[config.mk]
export PLATFORM = ihp-sg13g2
export DESIGN_NAME = fetch_queue
export DESIGN_NICKNAME = d
export VERILOG_FILES = /design/src/rtl/fetch_queue.sv
export SDC_FILE = /design/constraint.sdc
export NUM_CORES = 1
export LEC_CHECK = 0
export BUFFER_PORTS_ARGS = -buffer_cell sg13g2_buf_2
export CORE_ASPECT_RATIO = 1.5
export CORE_MARGIN = 20
export CORE_UTILIZATION = 50
export CTS_CLUSTER_SIZE = 5
export DETAILED_ROUTE_END_ITERATION = 12
export PLACE_DENSITY = 0.72
export SKIP_LAST_GASP = 1
export SYNTH_ARGS = -nofsm -noshare
export SYNTH_HDL_FRONTEND = slang
export SYNTH_SLANG_ARGS = --single-unit
[constraint.sdc]
create_clock -name clk -period 3.4 [get_ports clk]
set_clock_uncertainty 0.1 [all_clocks]
set_input_delay 0.17 -clock clk [delete_from_list [all_inputs] [get_ports clk]]
set_output_delay 0.17 -clock clk [all_outputs]
set_load 0.01 [all_outputs]
[src/rtl/fetch_queue.sv]
// Instruction fetch queue: FetchPC drives instruction memory; fetched {PC, instr} pairs queue up for decode.
// Latency: fetch-to-head 1 edge on an empty queue, redirect-to-valid 2 edges.
// Backpressure: StallF holds the head; fetch stops when the queue is full with no pop; redirect flushes and overrides both.
module fetch_queue #(
  parameter int                    DATA_WIDTH = 32,
  parameter int                    DEPTH      = 4,
  parameter logic [DATA_WIDTH-1:0] RESET_PC   = '0
) (
  input  logic                         clk,
  input  logic                         rst,
  input  logic [DATA_WIDTH-1:0]        PCTargetE,
  input  logic                         PCSrcE,
  input  logic                         StallF,
  output logic [DATA_WIDTH-1:0]        ImemAddr,
  input  logic [DATA_WIDTH-1:0]        ImemRdata,
  output logic [DATA_WIDTH-1:0]        InstrF,
  output logic [DATA_WIDTH-1:0]        PCF,
  output logic [DATA_WIDTH-1:0]        PCPlus4F,
  output logic                         ValidF,
  output logic [$clog2(DEPTH+1)-1:0]   Occupancy
);

  localparam int PW = $clog2(DEPTH);
  localparam int OW = $clog2(DEPTH + 1);
  localparam logic [OW-1:0]         DEPTH_O = OW'(DEPTH);
  localparam logic [DATA_WIDTH-1:0] NOP     = DATA_WIDTH'(32'h00000013);
  localparam logic [DATA_WIDTH-1:0] ALIGN   = ~DATA_WIDTH'(3);

  logic [DATA_WIDTH-1:0] fetch_pc;
  logic [DATA_WIDTH-1:0] last_pc;
  logic [DATA_WIDTH-1:0] pc_mem    [DEPTH];
  logic [DATA_WIDTH-1:0] instr_mem [DEPTH];
  logic [PW-1:0]         head;
  logic [PW-1:0]         tail;
  logic [OW-1:0]         count;
  logic                  valid;
  logic                  pop;
  logic                  push;

  // Handshake decode: a redirect suppresses both push and pop in its cycle.
  always_comb begin
    valid = (count != '0);
    pop   = valid && !StallF && !PCSrcE;
    push  = !PCSrcE && ((count < DEPTH_O) || pop);
  end

  // Control state: fetch address, pointers, occupancy and the last seen head PC.
  always_ff @(posedge clk or posedge rst) begin
    if (rst) begin
      fetch_pc <= RESET_PC;
      last_pc  <= RESET_PC;
      head     <= '0;
      tail     <= '0;
      count    <= '0;
    end else begin
      if (valid) begin
        last_pc <= pc_mem[head];
      end
      if (PCSrcE) begin
        fetch_pc <= PCTargetE & ALIGN;
        head     <= '0;
        tail     <= '0;
        count    <= '0;
      end else begin
        if (push) begin
          fetch_pc <= fetch_pc + DATA_WIDTH'(4);
          tail     <= tail + PW'(1);
        end
        if (pop) begin
          head <= head + PW'(1);
        end
        if (push && !pop) begin
          count <= count + OW'(1);
        end else if (pop && !push) begin
          count <= count - OW'(1);
        end
      end
    end
  end

  // Entry storage needs no reset: occupancy alone decides what is valid.
  always_ff @(posedge clk) begin
    if (push) begin
      pc_mem[tail]    <= fetch_pc;
      instr_mem[tail] <= ImemRdata;
    end
  end

  // Head presentation: NOP while empty, PC outputs hold the last head value.
  always_comb begin
    ImemAddr  = fetch_pc;
    ValidF    = valid;
    Occupancy = count;
    PCF       = valid ? pc_mem[head] : last_pc;
    InstrF    = valid ? instr_mem[head] : NOP;
    PCPlus4F  = PCF + DATA_WIDTH'(4);
  end

endmodule

==> results of run 1 <==
==> metal layers <==
layer   GRT usage (%)  up-vias
Metal5              0        -
Metal4         0.0569        0
Metal3           13.4      106
Metal2           23.7     4561
Metal1              -     5156
==> final cells by class <==
cell class	instances	area, µm²	area share (%)
multi-input combinational	656	10500	29.9
tie	250	1810	5.15
clock buffer	82	3700	10.5
sequential	317	15500	44.1
inverter	13	72.6	0.206
timing repair buffer	363	3590	10.2
==> cell families (layout without fill, tap and decap cells) <==
kind of cell	Yosys count	in the layout	synth area share (%)
AO/OA/AOI/OAI	60	60	2.05
XOR/XNOR	56	56	3.00
buffers and inverters	117	458	3.88
multiplexers	332	332	26.8
flip-flops	317	317	57.2
AND/OR/NAND/NOR	208	208	7.00
other	2	250	0.0535
==> sequential cells by signal, indices dropped and copies added, names as in the netlist <==
| name | cells |
|---|---|
| ImemAddr | 30 |
| Occupancy | 3 |
| head | 2 |
| instr_mem | 128 |
| last_pc | 32 |
| pc_mem | 120 |
| tail | 2 |
==> worst min path at each step <==
stage / slack (ns) / startpoint / endpoint
after floorplan: 0.16 / pc_mem[1][6]$_DFFE_PP_ / pc_mem[1][6]$_DFFE_PP_
after global placement: 0.17 / pc_mem[3][6]$_DFFE_PP_ / pc_mem[3][6]$_DFFE_PP_
after detailed placement: 0.18 / pc_mem[2][6]$_DFFE_PP_ / pc_mem[2][6]$_DFFE_PP_
after CTS: 0.13 / rst / ImemAddr[4]$_DFFE_PP0P_
after global routing: 0.13 / rst / ImemAddr[4]$_DFFE_PP0P_
final: 0.16 / rst / ImemAddr[4]$_DFFE_PP0P_
==> synth_stat cells <==
library cell       n
sg13g2_a21oi_1    10
sg13g2_and2_1     42
sg13g2_inv_1      12
sg13g2_nor2_1     14
sg13g2_and3_1      7
sg13g2_and4_1      6
sg13g2_xor2_1     41
sg13g2_nand3_1    25
sg13g2_nor2b_1     4
sg13g2_buf_8       4
sg13g2_buf_4       8
sg13g2_nor3_1      5
sg13g2_buf_1      76
sg13g2_tiehi       1
sg13g2_nand2b_1    1
sg13g2_mux2_1    270
sg13g2_mux4_1     62
sg13g2_tielo       1
sg13g2_nand4_1    23
sg13g2_nand2_1    69
sg13g2_nor3_2      7
sg13g2_inv_2       1
sg13g2_or2_1       4
sg13g2_xnor2_1    15
sg13g2_buf_2      14
sg13g2_buf_16      2
sg13g2_o21ai_1    44
sg13g2_a22oi_1     5
sg13g2_a21o_1      1
sg13g2_nor4_2      1
sg13g2_dfrbpq_1  317
==> per-stage QoR <==
step | utilization [%] | power, mW | cells
after floorplan | - | 8.48 | 1340
after global placement | 57.5 | 9.24 | 1535
after CTS | 66.4 | 14.2 | 1681
after global routing | 66.4 | 14.6 | 1681
final | 66.4 | 14.1 | 1681
after detailed placement | 57.5 | 9.31 | 1535
==> worst max-delay path: stages, from the launching register on <==
cell	delay, ns
sg13g2_dfrbpq_1	0.37
sg13g2_buf_4	0.24
sg13g2_buf_2	0.24
sg13g2_mux4_1	0.26
sg13g2_nand4_1	0.22
sg13g2_a22oi_1	0.19
sg13g2_nand4_1	0.25
sg13g2_buf_1	0.26
sg13g2_nor3_2	0.16
sg13g2_xor2_1	0.14
sg13g2_buf_2	0.12
==> power by group through the flow <==
stage	Clock, mW	Combinational [mW]	Sequential [mW]
2_1_floorplan	0	1.55	6.94
3_3_place_gp	0	2.15	7.09
3_5_place_dp	0	2.18	7.12
4_1_cts	4.84	2.26	7.10
5_1_grt	5.00	2.44	7.19
6_report	4.81	2.24	7.09
==> repair_timing <==
| action | in CTS | in global routing |
|---|---|---|
| endpoints found under the setup margin | 0 | 4 |
| endpoints found under the hold margin | 160 | 0 |
| hold buffers | 64 | 0 |
| gates resized for setup | 0 | 1 |
==> load_flow_metrics.sql, run 1 <==
INSERT INTO impl_metrics (metric_group, metric, value, unit) VALUES
('outcome', 'outcome', 'complete, but fails checks', ''),
('outcome', 'violations', 'max-fanout violations', ''),
('placement', 'buffer_ports.inserted', '195', ''),
('sta', 'worst_slack', '0.368', 'ns'),
('sta', 'timing_max_transition_violations_final', '0', ''),
('finish', 'syn2layout_area_growth', '29.9', '%'),
('synthesis', 'register_area_share_after_synthesis', '57.2', '%'),
('global_route', 'number_of_antenna_violations_at_the_first_check_in_global_routing', '0', ''),
('route', 'final_antenna_net_count', '0', ''),
('flow_run', 'max-cap-violations', '0', ''),
('route', 'initialDrtViolationCount', '373', ''),
('worst_setup_path', 'worstSetupStartpointType', 'flop', ''),
('power', 'power.ir.vdd_worst', '7.19', 'mV'),
('worst_setup_path', 'rrSetupSlack', '1.13', 'ns'),
('placement', 'detailed_place_hpwl', '38300', 'µm'),
('finish', 'n_antenna_cell', '0', ''),
('route', 'remaining_drc_errors', '0', ''),
('die', 'x_dimension_of_the_die', '230', 'µm'),
('route', 'wire_per_inst', '30.7', 'µm'),
('sta', 'drv_fanout', '1', ''),
('worst_setup_path', 'cp_launch_point', 'head[0]$_DFFE_PP0P_', ''),
('placement', 'dpl_cell_area', '30500', 'µm²'),
('power', 'total_switching_power', '2.74', 'mW'),
('clock_tree', 'cts_buffer_depth', '3', ''),
('route', 'viasPerCell', '5.84', ''),
('clock_tree', 'ctsRootBufferMaster', 'sg13g2_buf_16', ''),
('sta', 'timing_limited_maximum_frequency', '0.330', 'GHz'),
('power', 'switching_share', '19.4', '%'),
('route', 'dr.pass1.iters', '4', ''),
('global_route', 'grt_max_degree', '17', ''),
('clock_tree', 'post_cts_clock_slew_at_the_launch_and_capture_registers_of_the_worst_setup_and_hold_paths', '0.02', 'ns'),
('die', 'row_count', '74', ''),
('clock_tree', 'tritoncts.num_buffers', '81', ''),
('synthesis', 'syn-instance-count', '1092', ''),
('route', 'dr_wl_metal4', '738', 'µm'),
('clock_tree', 'cts_setup_buffers', '0', ''),
('synthesis', 'post-synth-top-area-cell', 'sg13g2_dfrbpq_1', ''),
('clock_tree', 'skew_pair_late_insertion_delay', '0.30', 'ns'),
('sta', 'report.final.hold_viol_count', '0', ''),
('die', 'initial_standard_cell_utilization_of_the_core', '51.1', '%'),
('finish', 'commonest_cells_after_routing_fill_and_taps_aside', 'sg13g2_dfrbpq_1, sg13g2_mux2_1, sg13g2_tiehi', ''),
('finish', 'layout_commonest_cell', 'sg13g2_dfrbpq_1', ''),
('power', 'p_seq_share', '50.1', '%'),
('die', 'die_area', '74900', 'µm²'),
('die', 'tap-cell-count', '0', ''),
('synthesis', 'mean_area_per_synthesized_cell', '24.8', 'µm²'),
('clock_tree', 'clock_tree_from_tritoncts', 'built', ''),
('synthesis', 'postSynthRegisterBits', '317', ''),
('route', 'detailroute.wirelength.metal3', '21300', 'µm'),
('worst_setup_path', 'endpoint', 'PCPlus4F[27]', ''),
('power', 'p_per_cell_area', '401', 'nW/µm²'),
('placement', 'routabilityCongestion', '0.555', ''),
('global_route', 'grt_pass1_vias', '10600', ''),
('sta', 'setup_repair_after_global_routing_missed_its_margin', 'no', ''),
('worst_setup_path', 'reg2reg_path_depth', '7', ''),
('die', 'io-pin-count', '200', ''),
('finish', 'nFillCells', '2292', ''),
('worst_setup_path', 'r2r_start', 'ImemAddr[2]$_DFFE_PP0P_', ''),
('worst_setup_path', 'critPathKind', 'flop to output pin', ''),
('route', 'dr.max_layer_used', 'Metal4', ''),
('sta', 'worst_pin_slew', '0.641', 'ns'),
('power', 'p_int', '11.4', 'mW'),
('synthesis', 'synth_cell_type_count', '31', ''),
('worst_setup_path', 'regToRegEndpoint', 'ImemAddr[27]$_DFFE_PP0P_', ''),
('min_path', 'hold_class', 'primary input to asynchronous set/reset pin', ''),
('route', 'wl_metal2', '29600', 'µm'),
('global_route', 'grt_pass1_wl', '78400', 'µm'),
('global_route', 'grt_overflow_total', '0', ''),
('finish', 'finish.instance_area', '35200', 'µm²'),
('route', 'detail_route.wirelength', '51500', 'µm'),
('worst_setup_path', 'max_fanout_on_critical_path', '8', '');
(Power assumes the default switching activity.)
==> run 2: changes to the inputs <==
ABC_CLOCK_PERIOD_IN_PS = 3400   (was unset)
CTS_BUF_LIST = sg13g2_buf_16   (was unset)
==> load_flow_metrics.sql, run 2 (same netlist as run 1, synthesis figures left out) <==
INSERT INTO impl_metrics (metric_group, metric, value, unit) VALUES
('power', 'p_per_cell_area', '401', 'nW/µm²'),
('finish', 'final_layout_size_suffix_gt1_share', '17.5', '%'),
('route', 'wl_metal2', '29400', 'µm'),
('die', 'floorplan.core_area', '53000', 'µm²'),
('route', 'viasPerCell', '5.83', ''),
('worst_setup_path', 'endpoint_kind', 'output pin', ''),
('placement', 'dpl.cell_count', '1535', ''),
('finish', 'finish.instance_area', '35200', 'µm²'),
('finish', 'layout_commonest_cell', 'sg13g2_dfrbpq_1', ''),
('power', 'power.ir.vdd_worst', '7.19', 'mV'),
('global_route', 'number_of_antenna_violations_at_the_first_check_in_global_routing', '0', ''),
('die', 'tap-cell-count', '0', ''),
('power', 'p_total', '14.1', 'mW'),
('finish', 'reg_top3', 'instr_mem x128, pc_mem x120, last_pc x32', ''),
('die', 'x_dimension_of_the_die', '230', 'µm'),
('finish', 'top_register', 'instr_mem', ''),
('route', 'dr_wl_metal4', '888', 'µm'),
('sta', 'timing.final.setup_violations', '0', ''),
('clock_tree', 'clock_tree_from_tritoncts', 'built', ''),
('placement', 'detailed_place_hpwl', '38300', 'µm'),
('clock_tree', 'ctsRootBufferMaster', 'sg13g2_buf_16', ''),
('worst_setup_path', 'max_fanout_on_critical_path', '8', ''),
('worst_setup_path', 'critPathKind', 'flop to output pin', ''),
('worst_setup_path', 'worstSetupStartpointType', 'flop', ''),
('route', 'wire_per_inst', '30.7', 'µm'),
('global_route', 'grt_overflow_total', '0', ''),
('sta', 'setup_repair_after_global_routing_missed_its_margin', 'no', ''),
('placement', 'buffer_ports.inserted', '195', ''),
('finish', 'n_antenna_cell', '0', ''),
('finish', 'largest_reg_flops', '128', ''),
('die', 'die_area', '74900', 'µm²'),
('sta', 'final.setup.tns', '0', 'ns'),
('placement', 'routabilityCongestion', '0.555', ''),
('route', 'remaining_drc_errors', '0', ''),
('global_route', 'grt_pass1_wl', '78400', 'µm'),
('global_route', 'grt.total_usage', '9.08', '%'),
('worst_setup_path', 'timing.critical_path.required', '3.13', 'ns'),
('global_route', 'grt_max_degree', '17', ''),
('sta', 'drv_fanout', '1', ''),
('die', 'row_count', '74', ''),
('clock_tree', 'skew_pair_late_insertion_delay', '0.30', 'ns'),
('route', 'detailroute.wirelength.metal3', '21300', 'µm'),
('worst_setup_path', 'crit_chain', 'buf_4 > buf_2 > mux4_1 > nand4_1 > a22oi_1 > nand4_1 > buf_1 > nor3_2 > xor2_1 > buf_2', ''),
('clock_tree', 'cts_buffer_depth', '3', ''),
('outcome', 'violations', 'max-fanout violations', ''),
('sta', 'worst_pin_slew', '0.641', 'ns'),
('route', 'initialDrtViolationCount', '447', ''),
('finish', 'layout.cells.non_filler', '1681', ''),
('sta', 'report.final.hold_viol_count', '0', ''),
('flow_run', 'max-cap-violations', '0', ''),
('route', 'detail_route.wirelength', '51600', 'µm'),
('clock_tree', 'tritoncts.num_buffers', '81', ''),
('outcome', 'outcome', 'complete, but fails checks', ''),
('finish', 'nFillCells', '2300', ''),
('die', 'io-pin-count', '200', ''),
('route', 'dr.pass1.iters', '4', ''),
('worst_setup_path', 'cp_slowest_cell', 'sg13g2_dfrbpq_1', ''),
('clock_tree', 'post_cts_clock_slew_at_the_launch_and_capture_registers_of_the_worst_setup_and_hold_paths', '0.02', 'ns'),
('sta', 'relative_slew_margins', '74.4', '%'),
('power', 'p_leak', '1430', 'nW'),
('worst_setup_path', 'critical_path.max_stage_delay', '0.37', 'ns'),
('global_route', 'grt_pass1_vias', '10700', ''),
('finish', 'design.final.nets', '1750', ''),
('die', 'floorplan.die.height', '325', 'µm'),
('route', 'final_antenna_net_count', '0', ''),
('sta', 'timing_limited_maximum_frequency', '0.330', 'GHz'),
('sta', 'timing_max_transition_violations_final', '0', ''),
('route', 'route.vias.total', '9805', ''),
('sta', 'final_min_period_over_clock_period', '89.1', '%'),
('clock_tree', 'cts-htree-levels', '4', ''),
('die', 'initial_standard_cell_utilization_of_the_core', '51.1', '%'),
('min_path', 'hold_class', 'primary input to asynchronous set/reset pin', ''),
('finish', 'commonest_cells_after_routing_fill_and_taps_aside', 'sg13g2_dfrbpq_1, sg13g2_mux2_1, sg13g2_tiehi', ''),
('worst_setup_path', 'critical_path_arrival', '2.76', 'ns'),
('clock_tree', 'cts_sinks', '317', ''),
('sta', 'layout_min_cycle_time', '3.03', 'ns'),
('placement', 'dpl_cell_area', '30500', 'µm²'),
('finish', 'syn2layout_area_growth', '29.8', '%');
[run 2: cell types whose count changed in the layout (fill, tap and decap cells not counted), sizes merged]
cell  change
inv       +1
buf       -1
[run 2: power breakdown]
group / internal (mW) / total, mW / switching [mW]
clock network: 3.45 / 4.79 / 1.34
logic: 1.28 / 2.23 / 0.950
registers: 6.64 / 7.09 / 0.448
total: 11.4 / 14.1 / 2.74
[run 2: path summary, 6_finish.rpt]
check / startpoint / endpoint / slack, ns / depth (start not counted)
min: rst / ImemAddr[4]$_DFFE_PP0P_ / 0.15 / 2
max reg2reg: ImemAddr[2]$_DFFE_PP0P_ / ImemAddr[27]$_DFFE_PP0P_ / 1.13 / 7
min reg2reg: last_pc[1]$_DFF_PP0_ / last_pc[1]$_DFF_PP0_ / 0.18 / 1
max: head[0]$_DFFE_PP0P_ / PCPlus4F[27] / 0.37 / 10
min in group clk: last_pc[1]$_DFF_PP0_ / last_pc[1]$_DFF_PP0_ / 0.18 / 1
max in group asynchronous: rst / last_pc[4]$_DFF_PP0_ / 2.27 / 5
[run 2: timing repair]
action / CTS / global route
hold buffers: 64 / 0
gates resized for setup: 0 / 1
endpoints found under the hold margin: 160 / 0
setup buffers: 0 / 0
endpoints found under the setup margin: 0 / 4
[run 2: stage by stage]
stage	hold slack, ns	util, %	worst slack [ns]
final	0.151	66.4	0.371
after global routing	0.134	66.4	0.134
after CTS	0.132	66.4	0.162
after detailed placement	0.179	57.5	0.561
after global placement	0.171	57.5	0.637
after floorplan	0.162	-	1.72
[run 2: critical path, delay by kind of cell (launching register included)]
kind,cells,cell delay (ns)
mux,1,0.26
simple gates,3,0.63
compound gates,1,0.19
xor+xnor,1,0.15
flops,1,0.37
buf+inv,4,0.88
[run 2: layout make-up]
cell class | instances | area, µm² | area share [%]
Inverter | 13 | 72.6 | 0.206
Sequential cell | 317 | 15500 | 44.1
Timing Repair Buffer | 363 | 3590 | 10.2
Tie cell | 250 | 1810 | 5.15
Clock buffer | 81 | 3670 | 10.4
Clock inverter | 1 | 10.9 | 0.0309
Multi-Input combinational cell | 656 | 10500 | 29.9
[run 2: routing by layer]
layer   GRT usage, %  part of all wire [%]  vias up
Metal1             -                     -     5157
Metal2          23.7                    57     4540
Metal3          13.4                    41      108
Metal4        0.0569                   1.7        0
Metal5             0                     0        -
==> run 3: changes to the inputs <==
--- a/config.mk
+++ b/config.mk
@@ -10,9 +10,8 @@
 export CORE_ASPECT_RATIO = 1.5
 export CORE_MARGIN = 20
-export CORE_UTILIZATION = 50
+export CORE_UTILIZATION = 24
 export CTS_BUF_LIST = sg13g2_buf_16
 export CTS_CLUSTER_SIZE = 5
 export DETAILED_ROUTE_END_ITERATION = 12
-export PLACE_DENSITY = 0.72
 export SKIP_LAST_GASP = 1
 export SYNTH_ARGS = -nofsm -noshare
==> constraint.sdc (replaced) <==
create_clock -name clk -period 3.4 [get_ports clk]
set_clock_uncertainty 0.1 [all_clocks]
set_input_delay 0.68 -clock clk [delete_from_list [all_inputs] [get_ports clk]]
set_output_delay 0.68 -clock clk [all_outputs]
set_load 0.01 [all_outputs]
==> load_flow_metrics.sql, run 3 (same netlist as run 1, synthesis figures left out) <==
INSERT INTO impl_metrics (metric_group, metric, value, unit) VALUES
('clock_tree', 'cts_sinks', '317', ''),
('worst_setup_path', 'worstSetupStartpointType', 'flop', ''),
('worst_setup_path', 'critical_path.max_stage_delay', '0.31', 'ns'),
('finish', 'reg_top3', 'instr_mem x128, pc_mem x120, last_pc x32', ''),
('power', 'p_leak', '5110', 'nW'),
('sta', 'timing_max_transition_violations_final', '0', ''),
('route', 'route.vias.total', '9646', ''),
('flow_run', 'max-cap-violations', '0', ''),
('finish', 'final_layout_size_suffix_gt1_share', '18.6', '%'),
('sta', 'layout_min_cycle_time', '3.15', 'ns'),
('worst_setup_path', 'critPathKind', 'flop to output pin', ''),
('clock_tree', 'postCtsResizedCells', '0', ''),
('die', 'tap-cell-count', '0', ''),
('route', 'dr.pass1.iters', '4', ''),
('sta', 'timing.final.setup_violations', '0', ''),
('global_route', 'grt.total_usage', '5.21', '%'),
('worst_setup_path', 'r2r_start', 'ImemAddr[3]$_DFFE_PP0P_', ''),
('finish', 'final-seq-area', '15500', 'µm²'),
('die', 'floorplan.die.height', '452', 'µm'),
('worst_setup_path', 'cp_launch_point', 'head[0]$_DFFE_PP0P_', ''),
('route', 'viasPerCell', '5.94', ''),
('power', 'p_per_cell_area', '414', 'nW/µm²'),
('outcome', 'outcome', 'complete, but fails checks', ''),
('finish', 'multiInputGateArea', '10500', 'µm²'),
('clock_tree', 'cts_setup_buffers', '0', ''),
('route', 'detail_route.wirelength', '56800', 'µm'),
('die', 'floorplan.core_area', '112000', 'µm²'),
('sta', 'final.setup.tns', '0', 'ns'),
('clock_tree', 'cts-htree-levels', '4', ''),
('worst_setup_path', 'rrSetupSlack', '1.20', 'ns'),
('sta', 'worst_pin_slew', '0.488', 'ns'),
('placement', 'routabilityCongestion', '0.520', ''),
('sta', 'final_min_period_over_clock_period', '92.5', '%'),
('finish', 'nFillCells', '7124', ''),
('clock_tree', 'cts.hold.buffers_added', '0', ''),
('placement', 'buffer_ports.inserted', '195', ''),
('worst_setup_path', 'crit_chain', 'buf_2 > buf_2 > mux4_1 > nand4_1 > a22oi_1 > nand4_1 > buf_1 > nor3_2 > xor2_1 > buf_2', ''),
('clock_tree', 'tritoncts.num_buffers', '81', ''),
('worst_setup_path', 'max_fanout_on_critical_path', '7', ''),
('die', 'die_area', '142000', 'µm²'),
('finish', 'largest_reg_flops', '128', ''),
('route', 'final_antenna_net_count', '0', ''),
('worst_setup_path', 'endpoint_kind', 'output pin', ''),
('outcome', 'violations', 'max-fanout violations', ''),
('finish', 'top_register', 'instr_mem', ''),
('die', 'x_dimension_of_the_die', '315', 'µm'),
('route', 'remaining_drc_errors', '0', ''),
('sta', 'setup_repair_after_global_routing_missed_its_margin', 'no', ''),
('global_route', 'number_of_antenna_violations_at_the_first_check_in_global_routing', '0', ''),
('sta', 'final.hold.worst_slack', '0.183', 'ns'),
('finish', 'design.final.nets', '1694', ''),
('route', 'wire_per_inst', '34.9', 'µm'),
('global_route', 'grt_overflow_total', '0', ''),
('clock_tree', 'cts_buffer_depth', '3', ''),
('min_path', 'hold_class', 'flop to flop', ''),
('clock_tree', 'ctsRootBufferMaster', 'sg13g2_buf_16', ''),
('die', 'initial_standard_cell_utilization_of_the_core', '24.2', '%'),
('global_route', 'grt_pass1_wl', '84000', 'µm'),
('power', 'p_total', '14.2', 'mW'),
('finish', 'n_antenna_cell', '0', ''),
('clock_tree', 'post_cts_clock_slew_at_the_launch_and_capture_registers_of_the_worst_setup_and_hold_paths', '0.02', 'ns'),
('worst_setup_path', 'reg2reg_path_depth', '8', ''),
('sta', 'report.final.hold_viol_count', '0', ''),
('global_route', 'grt_pass1_vias', '10700', ''),
('worst_setup_path', 'regToRegEndpoint', 'ImemAddr[23]$_DFFE_PP0P_', ''),
('finish', 'layout_commonest_cell', 'sg13g2_dfrbpq_1', ''),
('worst_setup_path', 'cp_slowest_cell', 'sg13g2_dfrbpq_1', ''),
('finish', 'commonest_cells_after_routing_fill_and_taps_aside', 'sg13g2_dfrbpq_1, sg13g2_mux2_1, sg13g2_tiehi', ''),
('worst_setup_path', 'critical_path.top_delay_family', 'buffers and inverters', ''),
('finish', 'finish.instance_area', '34300', 'µm²'),
('power', 'power.ir.vdd_worst', '4.55', 'mV'),
('worst_setup_path', 'critical_path_arrival', '2.37', 'ns'),
('placement', 'dpl.cell_count', '1537', ''),
('worst_setup_path', 'path_common_cell', 'sg13g2_buf_2', ''),
('die', 'row_count', '108', ''),
('sta', 'timing_limited_maximum_frequency', '0.318', 'GHz'),
('min_path', 'worst_hold_path_endpoint', 'pc_mem[2][7]$_DFFE_PP_', ''),
('min_path', 'whs_path_depth', '2', ''),
('min_path', 'holdCritStartpoint', 'pc_mem[2][7]$_DFFE_PP_', ''),
('finish', 'syn2layout_area_growth', '26.3', '%'),
('worst_setup_path', 'worst_path_buf_inv', '4', ''),
('sta', 'relative_slew_margins', '80.5', '%'),
('route', 'initialDrtViolationCount', '344', ''),
('placement', 'detailed_place_hpwl', '43200', 'µm'),
('clock_tree', 'clock_tree_from_tritoncts', 'built', ''),
('clock_tree', 'skew_pair_late_insertion_delay', '0.32', 'ns'),
('global_route', 'grt_max_degree', '17', ''),
('placement', 'dpl_cell_area', '30500', 'µm²'),
('die', 'io-pin-count', '200', ''),
('sta', 'drv_fanout', '1', ''),
('worst_setup_path', 'timing.critical_path.required', '2.62', 'ns'),
('finish', 'layout.cells.non_filler', '1625', '');
run 3: report_power, final:
group / switching [mW] / internal (mW)
combinational: 0.987 / 1.25
sequential: 0.455 / 6.64
clock: 1.41 / 3.45
run 3: area by class of cell:
cell class	instances	area share [%]
Clock buffer	81	10.7
Clock inverter	1	0.0318
Inverter	13	0.212
Multi-Input combinational cell	656	30.7
Sequential cell	317	45.3
Tie cell	250	5.30
Timing Repair Buffer	307	7.65
run 3: tightest hold or removal path: cells and delay by family, from the launching register on:
| family | cells | cell delay, ns |
|---|---|---|
| compound gates | 1 | 0.04 |
| flops | 1 | 0.17 |
| simple gates | 1 | 0.04 |
run 3: metal layers:
metal / track usage [%] / share of wire (%) / up-vias / wire length, µm
Metal5: 0 / 0 / - / 0
Metal4: 0.152 / 0.97 / 0 / 548
Metal3: 8.52 / 46 / 58 / 25900
Metal2: 12.6 / 53 / 4547 / 30300
Metal1: - / - / 5041 / -
run 3: how the worst max path moves through the flow:
stage                                     endpoint  slack, ns  depth (start not counted)
final                                 PCPlus4F[27]       0.25                         10
after global routing                  PCPlus4F[31]       0.02                         10
after CTS                             PCPlus4F[31]       0.12                          9
after detailed placement              PCPlus4F[31]       0.52                          9
after global placement                PCPlus4F[27]       0.50                          9
after floorplan           ImemAddr[10]$_DFFE_PP0P_       1.21                          1
run 3: per-stage QoR:
| stage | utilization, % | worst slack [ns] |
|---|---|---|
| CTS | 30.6 | 0.124 |
| global placement | 27.3 | 0.504 |
| global route | 30.6 | 0.0157 |
| detailed placement | 27.3 | 0.518 |
| finish | 30.6 | 0.253 |
| floorplan | - | 1.21 |
